===== config.mk =====
export PLATFORM = asap7
export DESIGN_NAME = dp16k_fifo_ctrl
export DESIGN_NICKNAME = d
export VERILOG_FILES = /design/src/rtl/dp16k_fifo_ctrl.sv
export SDC_FILE = /design/constraint.sdc
export NUM_CORES = 1
export LEC_CHECK = 0
export BUFFER_PORTS_ARGS = -buffer_cell BUFx2_ASAP7_75t_R
export CAP_MARGIN = 20
export CELL_PAD_IN_SITES_DETAIL_PLACEMENT = 2
export CELL_PAD_IN_SITES_GLOBAL_PLACEMENT = 2
export CORE_MARGIN = 1
export CORE_UTILIZATION = 38
export CORNER = BC
export DETAILED_ROUTE_END_ITERATION = 8
export PLACE_DENSITY_LB_ADDON = 0.1
export SLEW_MARGIN = 0
export SYNTH_ARGS = -nofsm -noshare
export SYNTH_HDL_FRONTEND = slang
export SYNTH_SLANG_ARGS = --single-unit

===== constraint.sdc =====
# times in ps, capacitances in fF
create_clock -name clock -period 680 [get_ports clock]
set_clock_uncertainty 20 [all_clocks]
set_input_delay 204 -clock clock [delete_from_list [all_inputs] [get_ports clock]]
set_output_delay 204 -clock clock [all_outputs]
set_load 5 [all_outputs]

===== src/rtl/dp16k_fifo_ctrl.sv =====
// ---------------------------------------------------------------------------
// dp16k_fifo_ctrl
//
// Single-clock FIFO controller for an external dual-port 16k block RAM
// (8- or 9-bit wrapper). Port A of the RAM is the write side and port B is
// the read side. A 2-entry output stage (head + skid) hides the RAM's
// one-cycle read latency. Reads are first-word-fall-through and can run at
// 1 word/cycle.
//
// Ports:
//   clock, reset           sole clock; synchronous active-high reset
//   wr_en, wr_data         push request and push word
//   full                   RAM occupancy == DEPTH (a push is dropped)
//   rd_en                  pop request; acknowledges the current rd_data
//   rd_data, empty         head word; valid while empty == 0
//   count                  words held in RAM, in flight and in the stage
//   overflow, underflow    sticky error flags
//   ram_address_a/_data_a/_wren_a/_enable_a   RAM write port
//   ram_address_b/_enable_b, ram_q_b          RAM read port (1-cycle latency)
// ---------------------------------------------------------------------------
module dp16k_fifo_ctrl #(
  parameter int addr_width = 11,
  parameter int data_width = 8
) (
  input  logic                  clock,
  input  logic                  reset,
  input  logic                  wr_en,
  input  logic [data_width-1:0] wr_data,
  output logic                  full,
  input  logic                  rd_en,
  output logic [data_width-1:0] rd_data,
  output logic                  empty,
  output logic [addr_width+1:0] count,
  output logic                  overflow,
  output logic                  underflow,
  output logic [addr_width-1:0] ram_address_a,
  output logic [data_width-1:0] ram_data_a,
  output logic                  ram_wren_a,
  output logic                  ram_enable_a,
  output logic [addr_width-1:0] ram_address_b,
  output logic                  ram_enable_b,
  input  logic [data_width-1:0] ram_q_b
);

  // Pointers carry one extra wrap bit so full and RAM-empty are distinct.
  logic [addr_width:0]   wr_ptr_q, wr_ptr_d;
  logic [addr_width:0]   rd_ptr_q, rd_ptr_d;
  logic                  inflight_q, inflight_d;
  logic [data_width-1:0] head_q, head_d;
  logic [data_width-1:0] skid_q, skid_d;
  logic [1:0]            stage_occ_q, stage_occ_d;
  logic [addr_width+1:0] count_q, count_d;
  logic                  overflow_q, overflow_d;
  logic                  underflow_q, underflow_d;

  logic       ram_empty;
  logic       push;
  logic       pop;
  logic       issue;
  logic [2:0] pending;
  logic [1:0] occ_after_pop;

  // Status is derived from registered pointers only, so a word written this
  // cycle is never visible to the read side until the next cycle. That keeps
  // port B off the address port A is writing.
  assign ram_empty = (wr_ptr_q == rd_ptr_q);
  assign full      = (wr_ptr_q[addr_width] != rd_ptr_q[addr_width]) &&
                     (wr_ptr_q[addr_width-1:0] == rd_ptr_q[addr_width-1:0]);
  assign empty     = (stage_occ_q == 2'd0);

  assign push = wr_en && !full && !reset;
  assign pop  = rd_en && !empty && !reset;

  // Slots that will be committed next cycle: the current stage, plus the
  // word landing from the RAM, minus the word leaving through a pop. A new
  // read may only be issued if that leaves room for its data.
  assign pending = {1'b0, stage_occ_q} + {2'b00, inflight_q} - {2'b00, pop};
  assign issue   = !ram_empty && (pending < 3'd2) && !reset;

  assign occ_after_pop = stage_occ_q - {1'b0, pop};

  // NOTE: every variable gets its default first so that no path through
  // this block leaves a value unassigned; otherwise a latch is inferred.
  always_comb begin
    wr_ptr_d    = wr_ptr_q;
    rd_ptr_d    = rd_ptr_q;
    inflight_d  = issue;
    head_d      = head_q;
    skid_d      = skid_q;
    stage_occ_d = occ_after_pop + {1'b0, inflight_q};
    count_d     = count_q + {{(addr_width+1){1'b0}}, push}
                          - {{(addr_width+1){1'b0}}, pop};
    overflow_d  = overflow_q  | (wr_en && full);
    underflow_d = underflow_q | (rd_en && empty);

    if (push) wr_ptr_d = wr_ptr_q + 1'b1;
    if (issue) rd_ptr_d = rd_ptr_q + 1'b1;

    // The pop is applied first so the arriving word lands in the first slot
    // that is free after the pop.
    if (pop) head_d = skid_q;
    if (inflight_q) begin
      if (occ_after_pop == 2'd0) head_d = ram_q_b;
      else                       skid_d = ram_q_b;
    end
  end

  // NOTE: sequential state uses non-blocking assignments so every register
  // samples the pre-edge values regardless of statement order.
  always_ff @(posedge clock) begin
    if (reset) begin
      // NOTE: only the controller's own registers are reset. The RAM array
      // behind it is not cleared and needs no clearing, because the pointers
      // define which words are valid. Resetting inflight_q discards any word
      // still on ram_q_b.
      wr_ptr_q    <= '0;
      rd_ptr_q    <= '0;
      inflight_q  <= 1'b0;
      head_q      <= '0;
      skid_q      <= '0;
      stage_occ_q <= 2'd0;
      count_q     <= '0;
      overflow_q  <= 1'b0;
      underflow_q <= 1'b0;
    end else begin
      wr_ptr_q    <= wr_ptr_d;
      rd_ptr_q    <= rd_ptr_d;
      inflight_q  <= inflight_d;
      head_q      <= head_d;
      skid_q      <= skid_d;
      stage_occ_q <= stage_occ_d;
      count_q     <= count_d;
      overflow_q  <= overflow_d;
      underflow_q <= underflow_d;
    end
  end

  assign rd_data       = head_q;
  assign count         = count_q;
  assign overflow      = overflow_q;
  assign underflow     = underflow_q;
  assign ram_address_a = wr_ptr_q[addr_width-1:0];
  assign ram_data_a    = wr_data;
  assign ram_wren_a    = push;
  assign ram_enable_a  = 1'b1;
  assign ram_address_b = rd_ptr_q[addr_width-1:0];
  assign ram_enable_b  = issue;

endmodule

======== Word-level counts from Yosys, hierarchy flattened ========
Cells that the tools add are included.
cells by class
  add/sub/neg operators ................... 8
  $lt $le $gt $ge ......................... 1
  equality and inequality tests ........... 3
  multiplexer cells ....................... 3
  bitwise gates (word level) .............. 3
  reduce and logical (&&, ||, !) cells .... 16
operator list
  kind                                                                           count
  12-bit by 1-bit adder with 12-bit output (second input constant)               2
  8-bit 2-to-1 mux                                                               3
  13-bit by 1-bit adder with 13-bit output                                       1
  13-bit by 1-bit subtractor with 13-bit output                                  1
  12-bit equality test                                                           1
  11-bit equality test                                                           1
  1-bit logical AND                                                              9
  1-bit zero test                                                                4
  2-bit zero test                                                                2
  2-bit by 1-bit adder with 3-bit output                                         1
  3-bit by 2-bit less-than comparator with 1-bit output (second input constant)  1
  3-bit by 1-bit subtractor with 3-bit output                                    1
  2-bit by 1-bit adder with 2-bit output                                         1
  1-bit bitwise OR                                                               2
  2-bit AND reduction                                                            1
  2-bit by 1-bit subtractor with 2-bit output                                    1
  1-bit inequality test                                                          1
  1-bit inverter                                                                 1
word-level totals
  bits in registers ....................... 58
  logic and storage cells ................. 43

======== Longest topological paths before layout ========
Gate-level depths: netlist (run 1).
  depth after elaboration ................. 8
  mapped depth ............................ 16
  mapped depth without buffers ............ 14

======== Worst setup path before layout (run 1) ========
Ideal clock, no wire load.
  path type ............................... input port to flip-flop
  start point ............................. in reset
  end point ............................... reg count_q[12], in the netlist count[12]
  arrival time ............................ 503.0 ps
  setup slack ............................. 142.0 ps
  stages .................................. 16
  path buffers ............................ 3
  path through ............................ BUFx4f INVx2 AND3x1 BUFx6f BUFx2 NAND2x1 OA21x2 NOR2x1 FAx1 OR4x1 AO21x1 AO21x1 OR5x1 OA21x2 XNOR2x2 AND2x2
between the ends
  cells in the longest elaborated chain, start to end .. 4
  elaborated cells between the ends (all ways) .. 5
ends and longest elaborated chain
  what                                           RTL line  text
  start: declaration                             26        input logic reset,
  1-bit zero test                                71, 72
  1-bit logical AND                              71        assign push = wr_en && !full && !reset;
  13-bit by 1-bit adder with 13-bit output       91        count_d = count_q + {{(addr_width+1){1'b0}}, push}
  13-bit by 1-bit subtractor with 13-bit output  92        - {{(addr_width+1){1'b0}}, pop};
  end signal: assignment                         132       count_q <= count_d;
  end: declaration                               52        logic [addr_width+1:0] count_q, count_d;
Parallel ways exist; a longest one is shown, timed or not.
A chain may end at the register's enable or synchronous reset.

======== Final worst setup path (run 1) ========
  start point ............................. in reset
  end point ............................... out ram_wren_a
between the ends
  cells in the longest elaborated chain, start to end .. 2
ends and longest elaborated chain
  what               RTL line  text
  1-bit zero test    71
  1-bit logical AND  71
  end: declaration   38        output logic ram_wren_a,
Every way passes these cells.

==> summary.md, run 1 <==
| Metric | Value |
|---|---|
| Cts bufs inserted | 9 |
| CTS resizes | 0 |
| Seq/Total Area, Yosys | 0.3186 |
| Worst setup path class | in2out |
| Clock-pin slew on the worst setup and hold paths | 16 ps |
| Pre-antenna DRT Iters | 3 |
| DR top layer | M5 |
| Share of cells above drive strength 1 | 0.3870 |
| Post-CTS Setup Repair Bufs | 0 |
| Post-synthesis cell type count | 37 |
| Final instance area | 56.88 µm² |
| Nets@finish | 476 |
| Fin Setup TNS | 0 ps |
| Core Rows | 43 |
| Die outline width | 13.82 µm |
| M2 wire length | 433 µm |
| Worst flop-to-flop path startpoint | rd_ptr_q[5] |
| ANT nets after route | 0 |
| Synthesized flop and latch total | 58 |
| WL/cell | 1.938 µm |
| Fin cells | 546 |
| DRC Markers | 0 |
| Crit path arrival time | 377 ps |
| Initial Utilization | 0.3884 |
| Core Util, Final | 0.4162 |
| Max Fclk | 1.664 GHz |
| I/O Buffers | 60 |
| Worst-margin pin slew | 101.9 ps |
| # diodes | 0 |
| Min-Delay Startpoint | underflow |
| Worst-skew pair later-pin latency | 47 ps |
| Max-Cap Viols | 0 |
| Die H | 13.82 µm |
| Worst IR Drop VDD | 1.678 mV |
| Crit-path max FO | 18 |
| Hold endpoint | underflow |
| Critical Path RT | 456 ps |
| Ports | 78 |
| Fin. max-slew vios | 0 |
| Flop-to-flop setup slack | 256 ps |
| DR WL M4 | 45 µm |
| CTS Sinks | 58 |
| Placed cell areas | 55.37 µm² |
| Number of DRC markers in iteration 0 | 70 |
| Hpwl dp | 776.1 µm |
| Syn_nets | 459 |
| Vias in the first global route | 3582 |
| Largest net degree at the start of global routing | 32 |
| Routed wl M3 | 533 µm |
| Mapped cell area | 53.09 µm² |
| CTS tree | built |
| Grt ovf | 0 |
| Reg2reg end | count[12] |
| Biggest area consumer among synthesized cells | DFFHQNx1 |
| Overall Global Routing Usage | 0.06908 |
| Fin worst setup slack | 79.12 ps |
| Pre-CTS setup slack | 66.16 ps |
| Status | complete, no violations |
| First-pass GRT wire length | 1702 µm |
| CP endpoint kind | output pin |
| Top-area cell type share of the netlist area | 0.3186 |
| Min cycle time layout | 600.9 ps |
| Commonest non-fill, non-tap cell in the layout | BUFx2 |
| Placed Cells | 530 |
| Via density | 6.399 |
| R2r worst-path depth | 14 |
| Slew Limit Headroom | 0.6817 |
| CP startpoint kind | input port |
| Root Driver | BUFx4 |
| Synthesized area per cell | 0.1212 µm² |
| Commonest non-fill, non-tap cells in the layout | 62 x BUFx2, 58 x DFFHQNx1, 53 x INVx1, 34 x NAND2x1, 26 x AND3x1 |
| WL final | 1058 µm |
| DR vias | 3494 |
| Area grow syn2layout | 7.140% |
| RSZ-0062 raised after global routing | false |
| Setup-failing EPs final | 0 |
| Hold path depth | 2 |
| RD Place Congestion | 0.5186 |
| Power Density | 9090 nW/µm² |
| CTS Buffer Depth | 2 |
| Hold Crit Class | reg2reg |
| P_leak | 0.03723 µW |
| Final period utilization | 0.8836 |
| Mapped Cells | 438 |
| Full die area | 191.0 µm² |
| Area of the core | 136.7 µm² |
| Synth area leaders | DFFHQNx1 32%, XNOR2x2 7.6%, BUFx2 5.6% |
| Synth Warn # | 1 |
| Final hold violation count | 0 |
| H-tree Lvls | 3 |
| # hold bufs at CTS | 0 |
==> registers in the layout, summed over array words and instances, names as in the netlist, 2 cells and up <==
| name | flops |
|---|---|
| rd_ptr_q | 12 |
| wr_ptr_q | 12 |
| skid_q | 8 |
| count | 13 |
| rd_data | 8 |
| stage_occ_q | 2 |
==> report_power, final <==
group	leakage (µW)	internal, µW	switching, µW
clock network	0.00109	42.2	52.4
logic	0.0266	123	108
registers	0.00950	160	31.9
total	0.0372	325	192
==> area by class of cell <==
| cell class | instances | area (µm²) |
|---|---|---|
| fillers | 870 | 79.80 |
| multi-input cells | 269 | 28.99 |
| flip-flops and latches | 58 | 16.91 |
| repair buffers | 62 | 4.549 |
| well taps | 86 | 2.508 |
| inverters | 54 | 2.377 |
| clock buffers | 12 | 1.181 |
| clock inverters | 4 | 0.3208 |
| tie cells | 1 | 0.04374 |
==> critical path: stages <==
cell	delay, ps
BUFx2	33
INVx2	35
NAND2x1	20
AO31x2	43
INVx1	10
BUFx2	21
==> cell usage after synthesis <==
master	n
OAI21x1	9
DFFHQNx1	58
OR4x2	2
AOI21x1	4
AO31x2	2
XNOR2x2	25
AO21x1	22
OR3x4	1
OR3x1	14
OR4x1	9
NOR2x1	24
AO211x2	2
AOI22x1	2
BUFx2	41
OA21x2	16
AND3x1	26
AO21x2	1
AND4x2	2
OR5x1	6
BUFx6f	5
FAx1	1
XOR2x2	8
XNOR2x1	4
NAND3x1	3
AO22x1	1
NAND2x1	34
OA211x2	10
BUFx3	4
INVx2	1
OR3x2	1
TIEHIx1	1
AND5x1	4
AND2x2	19
BUFx4f	6
AND4x1	7
OR2x2	10
INVx1	53
==> cells by family (layout without fill, tap and decap cells) <==
kind of cell | after synthesis | count (layout) | share of synthesized area
other cells | 1 | 1 | 0.0008239
flops | 58 | 58 | 0.3186
simple gates | 162 | 162 | 0.2843
buf+inv | 110 | 132 | 0.1346
xor+xnor | 37 | 37 | 0.1129
compound gates | 69 | 69 | 0.1450
fa+ha+maj | 1 | 1 | 0.003845
==> metal layers <==
| metal | vias to the layer above | track usage |
|---|---|---|
| M1 | 1430 | - |
| M2 | 1889 | 0.1409 |
| M3 | 118 | 0.1456 |
| M4 | 57 | 0.01897 |
| M5 | 0 | 0.03033 |
| M6 | 0 | 0 |
| M7 | - | 0 |
==> worst max path at each step <==
stage               slack [ps]  cells after the start          to  startpoint
floorplan                  142                     16   count[12]       reset
global placement            70                     15   count[12]       reset
detailed placement          66                     15   count[12]       reset
CTS                         80                      6  ram_wren_a       reset
global route                71                      6  ram_wren_a       reset
finish                      79                      6  ram_wren_a       reset
==> per-stage QoR <==
step	hold slack, ps	total power [µW]
final	29.12	517.0
after global routing	30.64	536.9
after CTS	29.06	522.8
after detailed placement	28.64	429.5
after global placement	27.90	427.4
after floorplan	29.91	412.2
No activity file was read; power rests on OpenSTA's default activity.
==> run 2: changes to the inputs <==
- ABC_AREA: default -> 1
- CORE_UTILIZATION: 38 -> 36
- clock period: 680 -> 670 ps (I/O delays scaled with it)
==> run 2 against run 1 <==
Effect of this change: final area rose by 4.1%; worst setup slack got worse by 12 ps; first-iteration DRC count fell by 14%; register-to-register slack got worse by 10 ps; via count rose by 1.5%; utilization fell by 0.58 points; total power rose by 19%; die area rose by 5.9%; cell count rose by 4.9%; sequential power barely moved.
==> summary.md, run 2 <==
| Metric | Value |
|---|---|
| Status | complete, no violations |
| Post-CTS Setup Repair Bufs | 0 (unchanged) |
| Grt ovf | 0 (unchanged) |
| Total internal power | 362.4 µW (+11%) |
| Post-synthesis adder-cell area fraction | 0.003794 (-0.00005106) |
| M2 wire length | 480 µm (+11%) |
| Full die area | 202.3 µm² (+5.9%) |
| CTS Buffer Depth | 2 (unchanged) |
| Fin. max-slew vios | 0 (unchanged) |
| I/O Buffers | 60 (unchanged) |
| Area grow syn2layout | 10.08% |
| Max-Cap Viols | 0 (unchanged) |
| Max reg flops | 13 (unchanged) |
| Hold Crit Class | reg2reg |
| Worst-skew pair later-pin latency | 46 ps (about the same) |
| Cts bufs inserted | 9 (unchanged) |
| Number of DRC markers in iteration 0 | 60 (-14%) |
| Hpwl dp | 874.1 µm (+13%) |
| H-tree Lvls | 3 (unchanged) |
| CTS Sinks | 58 (unchanged) |
| Post-synthesis cell type count | 33 (-11%) |
| Comb pwr share | 0.523 (+0.076) |
| Synth area leaders | DFFHQNx1 31%, INVx1 5.8%, BUFx2 5.6% |
| Hold WS | 19.96 ps (-9.156 ps) |
| Main synth FF type | DFFHQNx1 |
| Simple-Gate Fraction of Synth Area | 0.2743 (-0.01001) |
| Core Rows | 44 (+2.3%) |
| Die H | 14.22 µm (+2.9%) |
| Worst-margin pin slew | 105.4 ps (+3.536 ps) |
| Min cycle time layout | 603.1 ps |
| WL final | 1091 µm (+3.1%) |
| Sw Pwr | 254.7 µW (+33%) |
| Final hold violation count | 0 (unchanged) |
| WL/cell | 1.904 µm (-1.7%) |
| DRC Markers | 0 (unchanged) |
| Area of the core | 144.3 µm² (+5.6%) |
| Share of cells above drive strength 1 | 0.3856 (-0.001390) |
| Synthesized flop and latch total | 58 (unchanged) |
| Synthesized area per cell | 0.1193 µm² (-1.6%) |
| P_leak | 0.03711 µW (-0.32%) |
| Flop pwr share | 0.308 (-0.063) |
| RD Place Congestion | 0.5273 (+1.7%) |
| Area taken by multi-input logic gates | 29.96 µm² (+3.4%) |
| Root Driver | BUFx4 |
| DR top layer | M5 |
| Fin Setup TNS | 0 ps (unchanged) |
| DR WL M4 | 54 µm (+20%) |
| Synth Warn # | 1 (unchanged) |
| Most common cell in the netlist | INVx1 |
| CTS tree | built |
| Critical Path RT | 449 ps (-7 ps) |
| Max Fclk | 1.658 GHz |
| Setup-failing EPs final | 0 (unchanged) |
| CP endpoint kind | output pin |
| # diodes | 0 (unchanged) |
| Sw Ratio | 0.4127 (+0.04159) |
| FF+latch area | 16.91 µm² (unchanged) |
| FILL cells | 950 (+9.2%) |
| Seq/Total Area, Yosys | 0.3144 (-0.004231) |
| Worst setup path class | in2out |
| Die outline width | 14.22 µm (+2.9%) |
| Worst IR Drop VDD | 2.040 mV (+22%) |
| Nets@finish | 501 (+5.3%) |
| CP startpoint kind | input port |
| Biggest area consumer among synthesized cells | DFFHQNx1 |
| ANT nets after route | 0 (unchanged) |
| Initial Utilization | 0.3727 (-0.01569) |
| Power Density | 10420 nW/µm² (+15%) |
| Pre-antenna DRT Iters | 4 (+1) |
| Commonest non-fill, non-tap cells in the layout | 71 x INVx1, 63 x BUFx2, 58 x DFFHQNx1, 33 x NAND2x1, 30 x NOR2x1 |
| Clock power frac | 0.170 (-0.013) |
| Crit path arrival time | 382 ps (+5 ps) |
| Top-area cell type share of the netlist area | 0.3144 (-0.004231) |
| First-pass GRT wire length | 1755 µm (+3.1%) |
| Commonest non-fill, non-tap cell in the layout | INVx1 |
| Largest net degree at the start of global routing | 30 (-6.3%) |
| Compound-Gate Fraction of Synth Area | 0.1973 (+0.05227) |
| CTS resizes | 0 (unchanged) |
| Ports | 78 (unchanged) |
| Mapped Cells | 451 (+3.0%) |
| Largest family of logic cells by synthesized area | simple AND/OR/NAND/NOR gates |
| Overall Global Routing Usage | 0.07042 (+0.001343) |
| Crit-path max FO | 19 (+1) |
| Xor and xnor area share after synthesis | 0.08157 (-0.03131) |
| RSZ-0062 raised after global routing | false |
| Routed wl M3 | 508 µm (-4.7%) |
| Syn_nets | 472 (+2.8%) |
| Clock-pin slew on the worst setup and hold paths | 15 ps (-2 ps) |
| Vias in the first global route | 3657 (+2.1%) |
| Synth top cells by count | 71 x INVx1, 58 x DFFHQNx1, 41 x BUFx2, 33 x NAND2x1, 30 x NOR2x1 |
| Final period utilization | 0.9002 |
| Slew Limit Headroom | 0.6706 (-0.01105) |
| Asr flop ratio synth | 0 (unchanged) |
| Via density | 6.190 (-3.3%) |
| # hold bufs at CTS | 0 (unchanged) |
| DR vias | 3547 (+1.5%) |
| Mapped cell area | 53.80 µm² (+1.3%) |
## run 2: cell count changes after synthesis, sizes merged, moves of 8 or more
| cell | change |
|---|---|
| OA211 | +8 |
| BUF | -11 |
| OR3 | -15 |
| OR2 | -10 |
| NAND2 | +10 |
| INV | +22 |
| NOR2 | +13 |
| XNOR2 | -18 |
| OR4 | -10 |
| AO221 | +8 |
| AND2 | +9 |
| XOR2 | +8 |
| AOI21 | +17 |
## run 2: stage by stage
step | setup slack (ps) | instances | total power, µW | util | cell area (µm²)
after floorplan | 110.3 | 451 | 479.4 | - | 53.80
after global placement | 71.48 | 557 | 516.9 | 0.3987 | 57.55
after detailed placement | 68.72 | 557 | 519.8 | 0.3987 | 57.55
after CTS | 68.49 | 573 | 623.2 | 0.4103 | 59.22
after global routing | 60.67 | 573 | 641.2 | 0.4103 | 59.22
final | 66.85 | 573 | 617.1 | 0.4103 | 59.22
## run 2: final timing paths
check | startpoint | to | slack [ps] | depth (start not counted)
max | reset | ram_enable_b | 67 | 8
max reg2reg | rd_ptr_q[5] | count[12] | 246 | 18
min reg2reg | inflight_q | stage_occ_q[0] | 20 | 1
min | inflight_q | stage_occ_q[0] | 20 | 1
## run 2: logic make-up (layout without fill, tap and decap cells)
family | count (synthesis) | after routing
AO/OA/AOI/OAI | 96 | 96
XOR/XNOR | 27 | 27
adder cells (fa/ha/maj) | 1 | 1
buffers and inverters | 121 | 155
flip-flops | 58 | 58
other | 1 | 1
AND/OR/NAND/NOR | 147 | 147
## run 2: worst max-delay path, stage by stage
cell	delay (ps)
BUFx2	14
INVx4	13
NAND2x2	15
BUFx3	29
INVx2	18
AO21x1	33
AND2x4	27
BUFx2	23
## run 2: power by group through the flow
stage / clock (µW) / sequential (µW) / combinational (µW)
2_1_floorplan: 0 / 190 / 290
3_3_place_gp: 0 / 195 / 322
3_5_place_dp: 0 / 195 / 325
4_1_cts: 107 / 190 / 326
5_1_grt: 111 / 192 / 338
6_report: 105 / 190 / 323
## run 2: layout make-up
cell class,instances,area share
Tap cell,88,0.04333
Inverter,76,0.05785
Clock buffer,15,0.02708
Timing Repair Buffer,63,0.07829
Clock inverter,1,0.001231
Sequential cell,58,0.2856
Tie cell,1,0.0007386
Multi-Input combinational cell,271,0.5059
## run 2: metal layers
layer	vias to the layer above	global-route usage
M1	1458	-
M2	1922	0.1551
M3	107	0.1376
M4	60	0.02185
M5	0	0.02886
M6	0	0
M7	-	0
==> run 3: changes to the inputs <==
--- a/config.mk
+++ b/config.mk
@@ -7,3 +7,2 @@
 export LEC_CHECK = 0
-export ABC_AREA = 1
 export BUFFER_PORTS_ARGS = -buffer_cell BUFx2_ASAP7_75t_R
@@ -16,2 +15,3 @@
 export DETAILED_ROUTE_END_ITERATION = 8
+export GPL_ROUTABILITY_DRIVEN = 0
 export PLACE_DENSITY_LB_ADDON = 0.1
--- a/constraint.sdc
+++ b/constraint.sdc
@@ -5,2 +5,2 @@
 set_output_delay 201 -clock clock [all_outputs]
-set_load 5 [all_outputs]
+set_load 1 [all_outputs]
==> run 3 against run 2 <==
Effect of this change: worst hold slack better by 7.3 ps; sequential cell count stayed put; critical path depth is 2 lower; largest cell class unchanged; largest power group unchanged.
==> summary.md, run 3 (synthesis results as in run 1) <==
| Metric | Value |
|---|---|
| Post-CTS Setup Repair Bufs | 0 (unchanged) |
| Core Rows | 44 (unchanged) |
| M2 wire length | 437 µm (-9.0%) |
| Final hold violation count | 0 (unchanged) |
| Setup-failing EPs final | 0 (unchanged) |
| Crit path arrival time | 341 ps (-41 ps) |
| Max-Cap Viols | 0 (unchanged) |
| DRC Markers | 0 (unchanged) |
| WL final | 1064 µm (-2.5%) |
| I/O Buffers | 60 (unchanged) |
| Routed wl M3 | 539 µm (+6.1%) |
| Clock-pin slew on the worst setup and hold paths | 16 ps (about the same) |
| Full die area | 200.0 µm² (-1.1%) |
| CTS Buffer Depth | 2 (unchanged) |
| Commonest non-fill, non-tap cells in the layout | 61 x BUFx2, 58 x DFFHQNx1, 53 x INVx1, 34 x NAND2x1, 26 x AND3x1 |
| Ports | 78 (unchanged) |
| Flop-to-flop setup slack | 247 ps (about the same) |
| # hold bufs at CTS | 0 (unchanged) |
| Area of the core | 143.7 µm² (-0.44%) |
| CP max stage delay | 42 ps (+9 ps) |
| Die H | 14.14 µm (-0.57%) |
| Grt ovf | 0 (unchanged) |
| Initial Utilization | 0.3694 (-0.003303) |
| RSZ-0062 raised after global routing | false |
| Root Driver | BUFx4 |
| CP max-delay cell | AO31x2 |
| Final instance area | 57.68 µm² (-2.6%) |
| Slew Limit Headroom | 0.6759 (+0.005289) |
| Fin worst setup slack | 108.1 ps (+41.26 ps) |
| Worst-margin pin slew | 103.7 ps (-1.693 ps) |
| Power Density | 9324 nW/µm² (-11%) |
| CTS tree | built |
| CP cell instances | BUFx2 -> INVx2 -> NAND2x1 -> AO31x2 -> INVx1 -> BUFx2 |
| DR WL M4 | 46 µm (-15%) |
| Worst IR Drop VDD | 1.847 mV (-9.5%) |
| DR vias | 3536 (-0.31%) |
| Worst-skew pair later-pin latency | 47 ps (about the same) |
| Pre-CTS setup slack | 86.35 ps (+17.63 ps) |
| Status | complete, no violations |
| CTS Sinks | 58 (unchanged) |
| Number of DRC markers in iteration 0 | 52 (-13%) |
| WL/cell | 1.938 µm (+1.8%) |
| Max Fclk | 1.780 GHz (+7.3%) |
| CP startpoint kind | input port |
| Power after layout | 537.8 µW (-13%) |
| DR top layer | M5 |
| Largest net degree at the start of global routing | 26 (-13%) |
| Vias in the first global route | 3609 (-1.3%) |
| Pre-antenna DRT Iters | 2 (-2) |
| Fin Setup TNS | 0 ps (unchanged) |
| Share of cells above drive strength 1 | 0.3883 (+0.002719) |
| Final period utilization | 0.8386 (-0.06159) |
| Hpwl dp | 801.5 µm (-8.3%) |
| Worst setup path class | in2out |
| Via density | 6.441 (+4.0%) |
| # diodes | 0 (unchanged) |
| CP endpoint kind | output pin |
| First-pass GRT wire length | 1720 µm (-2.0%) |
| Commonest non-fill, non-tap cell in the layout | BUFx2 |
| Hold Crit Class | reg2reg |
| Area grow syn2layout | 8.651% |
| Critical Path RT | 449 ps (about the same) |
| Fin. max-slew vios | 0 (unchanged) |
| Die outline width | 14.14 µm (-0.57%) |
| P_leak | 0.03804 µW (+2.5%) |
| H-tree Lvls | 3 (unchanged) |
| Nets@finish | 477 (-4.8%) |
| CTS resizes | 0 (unchanged) |
| Max reg flops | 13 (unchanged) |
| CP dominant cell by count | BUFx2 |
| ANT nets after route | 0 (unchanged) |
| Min cycle time layout | 561.9 ps (-41.26 ps) |
| Placed cell areas | 55.52 µm² (-3.5%) |
| Overall Global Routing Usage | 0.06842 (-0.002004) |
| Cts bufs inserted | 9 (unchanged) |
| Crit-path max FO | 25 (+6) |
[run 3: worst paths after layout]
path                            cells after the start         end         from
worst max-delay path                                6  ram_wren_a        reset
worst min-delay path                                2   underflow    underflow
worst max register to register                     14   count[12]  rd_ptr_q[5]
worst min register to register                      2   underflow    underflow
[run 3: cell type report]
class                      count  area [µm²]
clock buffer                  14       2.012
clock inverter                 2      0.1458
fill                         910       86.02
inverter                      54       2.377
multi-input combinational    269       28.99
sequential                    58       16.91
tap                           88       2.566
tie                            1     0.04374
timing repair buffer          63       4.636
[run 3: metal layers]
layer	global-route usage	up-vias
M7	0	-
M6	0	0
M5	0.02417	0
M4	0.02437	59
M3	0.1423	106
M2	0.1416	1938
M1	-	1433
[run 3: critical path: cells and delay by family]
family	cells	cell delay [ps]
buffers and inverters	4	64
and+or+nand+nor	1	21
AOI/OAI and AO/OA	1	42
[run 3: metrics by stage]
stage               instances  hold slack, ps    util
floorplan                 438           27.34       -
global route              549           29.22  0.4014
detailed placement        533           26.93  0.3864
global placement          533           26.71  0.3864
finish                    549           27.26  0.4014
CTS                       549           27.67  0.4014
[run 3: where the power goes]
| group | total (µW) | internal, µW | switching [µW] | leakage [µW] |
|---|---|---|---|---|
| sequential | 194 | 162 | 32.1 | 0.00950 |
| combinational | 212 | 125 | 87.4 | 0.0267 |
| clock | 132 | 78.7 | 52.9 | 0.00183 |
| total | 538 | 365 | 172 | 0.0380 |
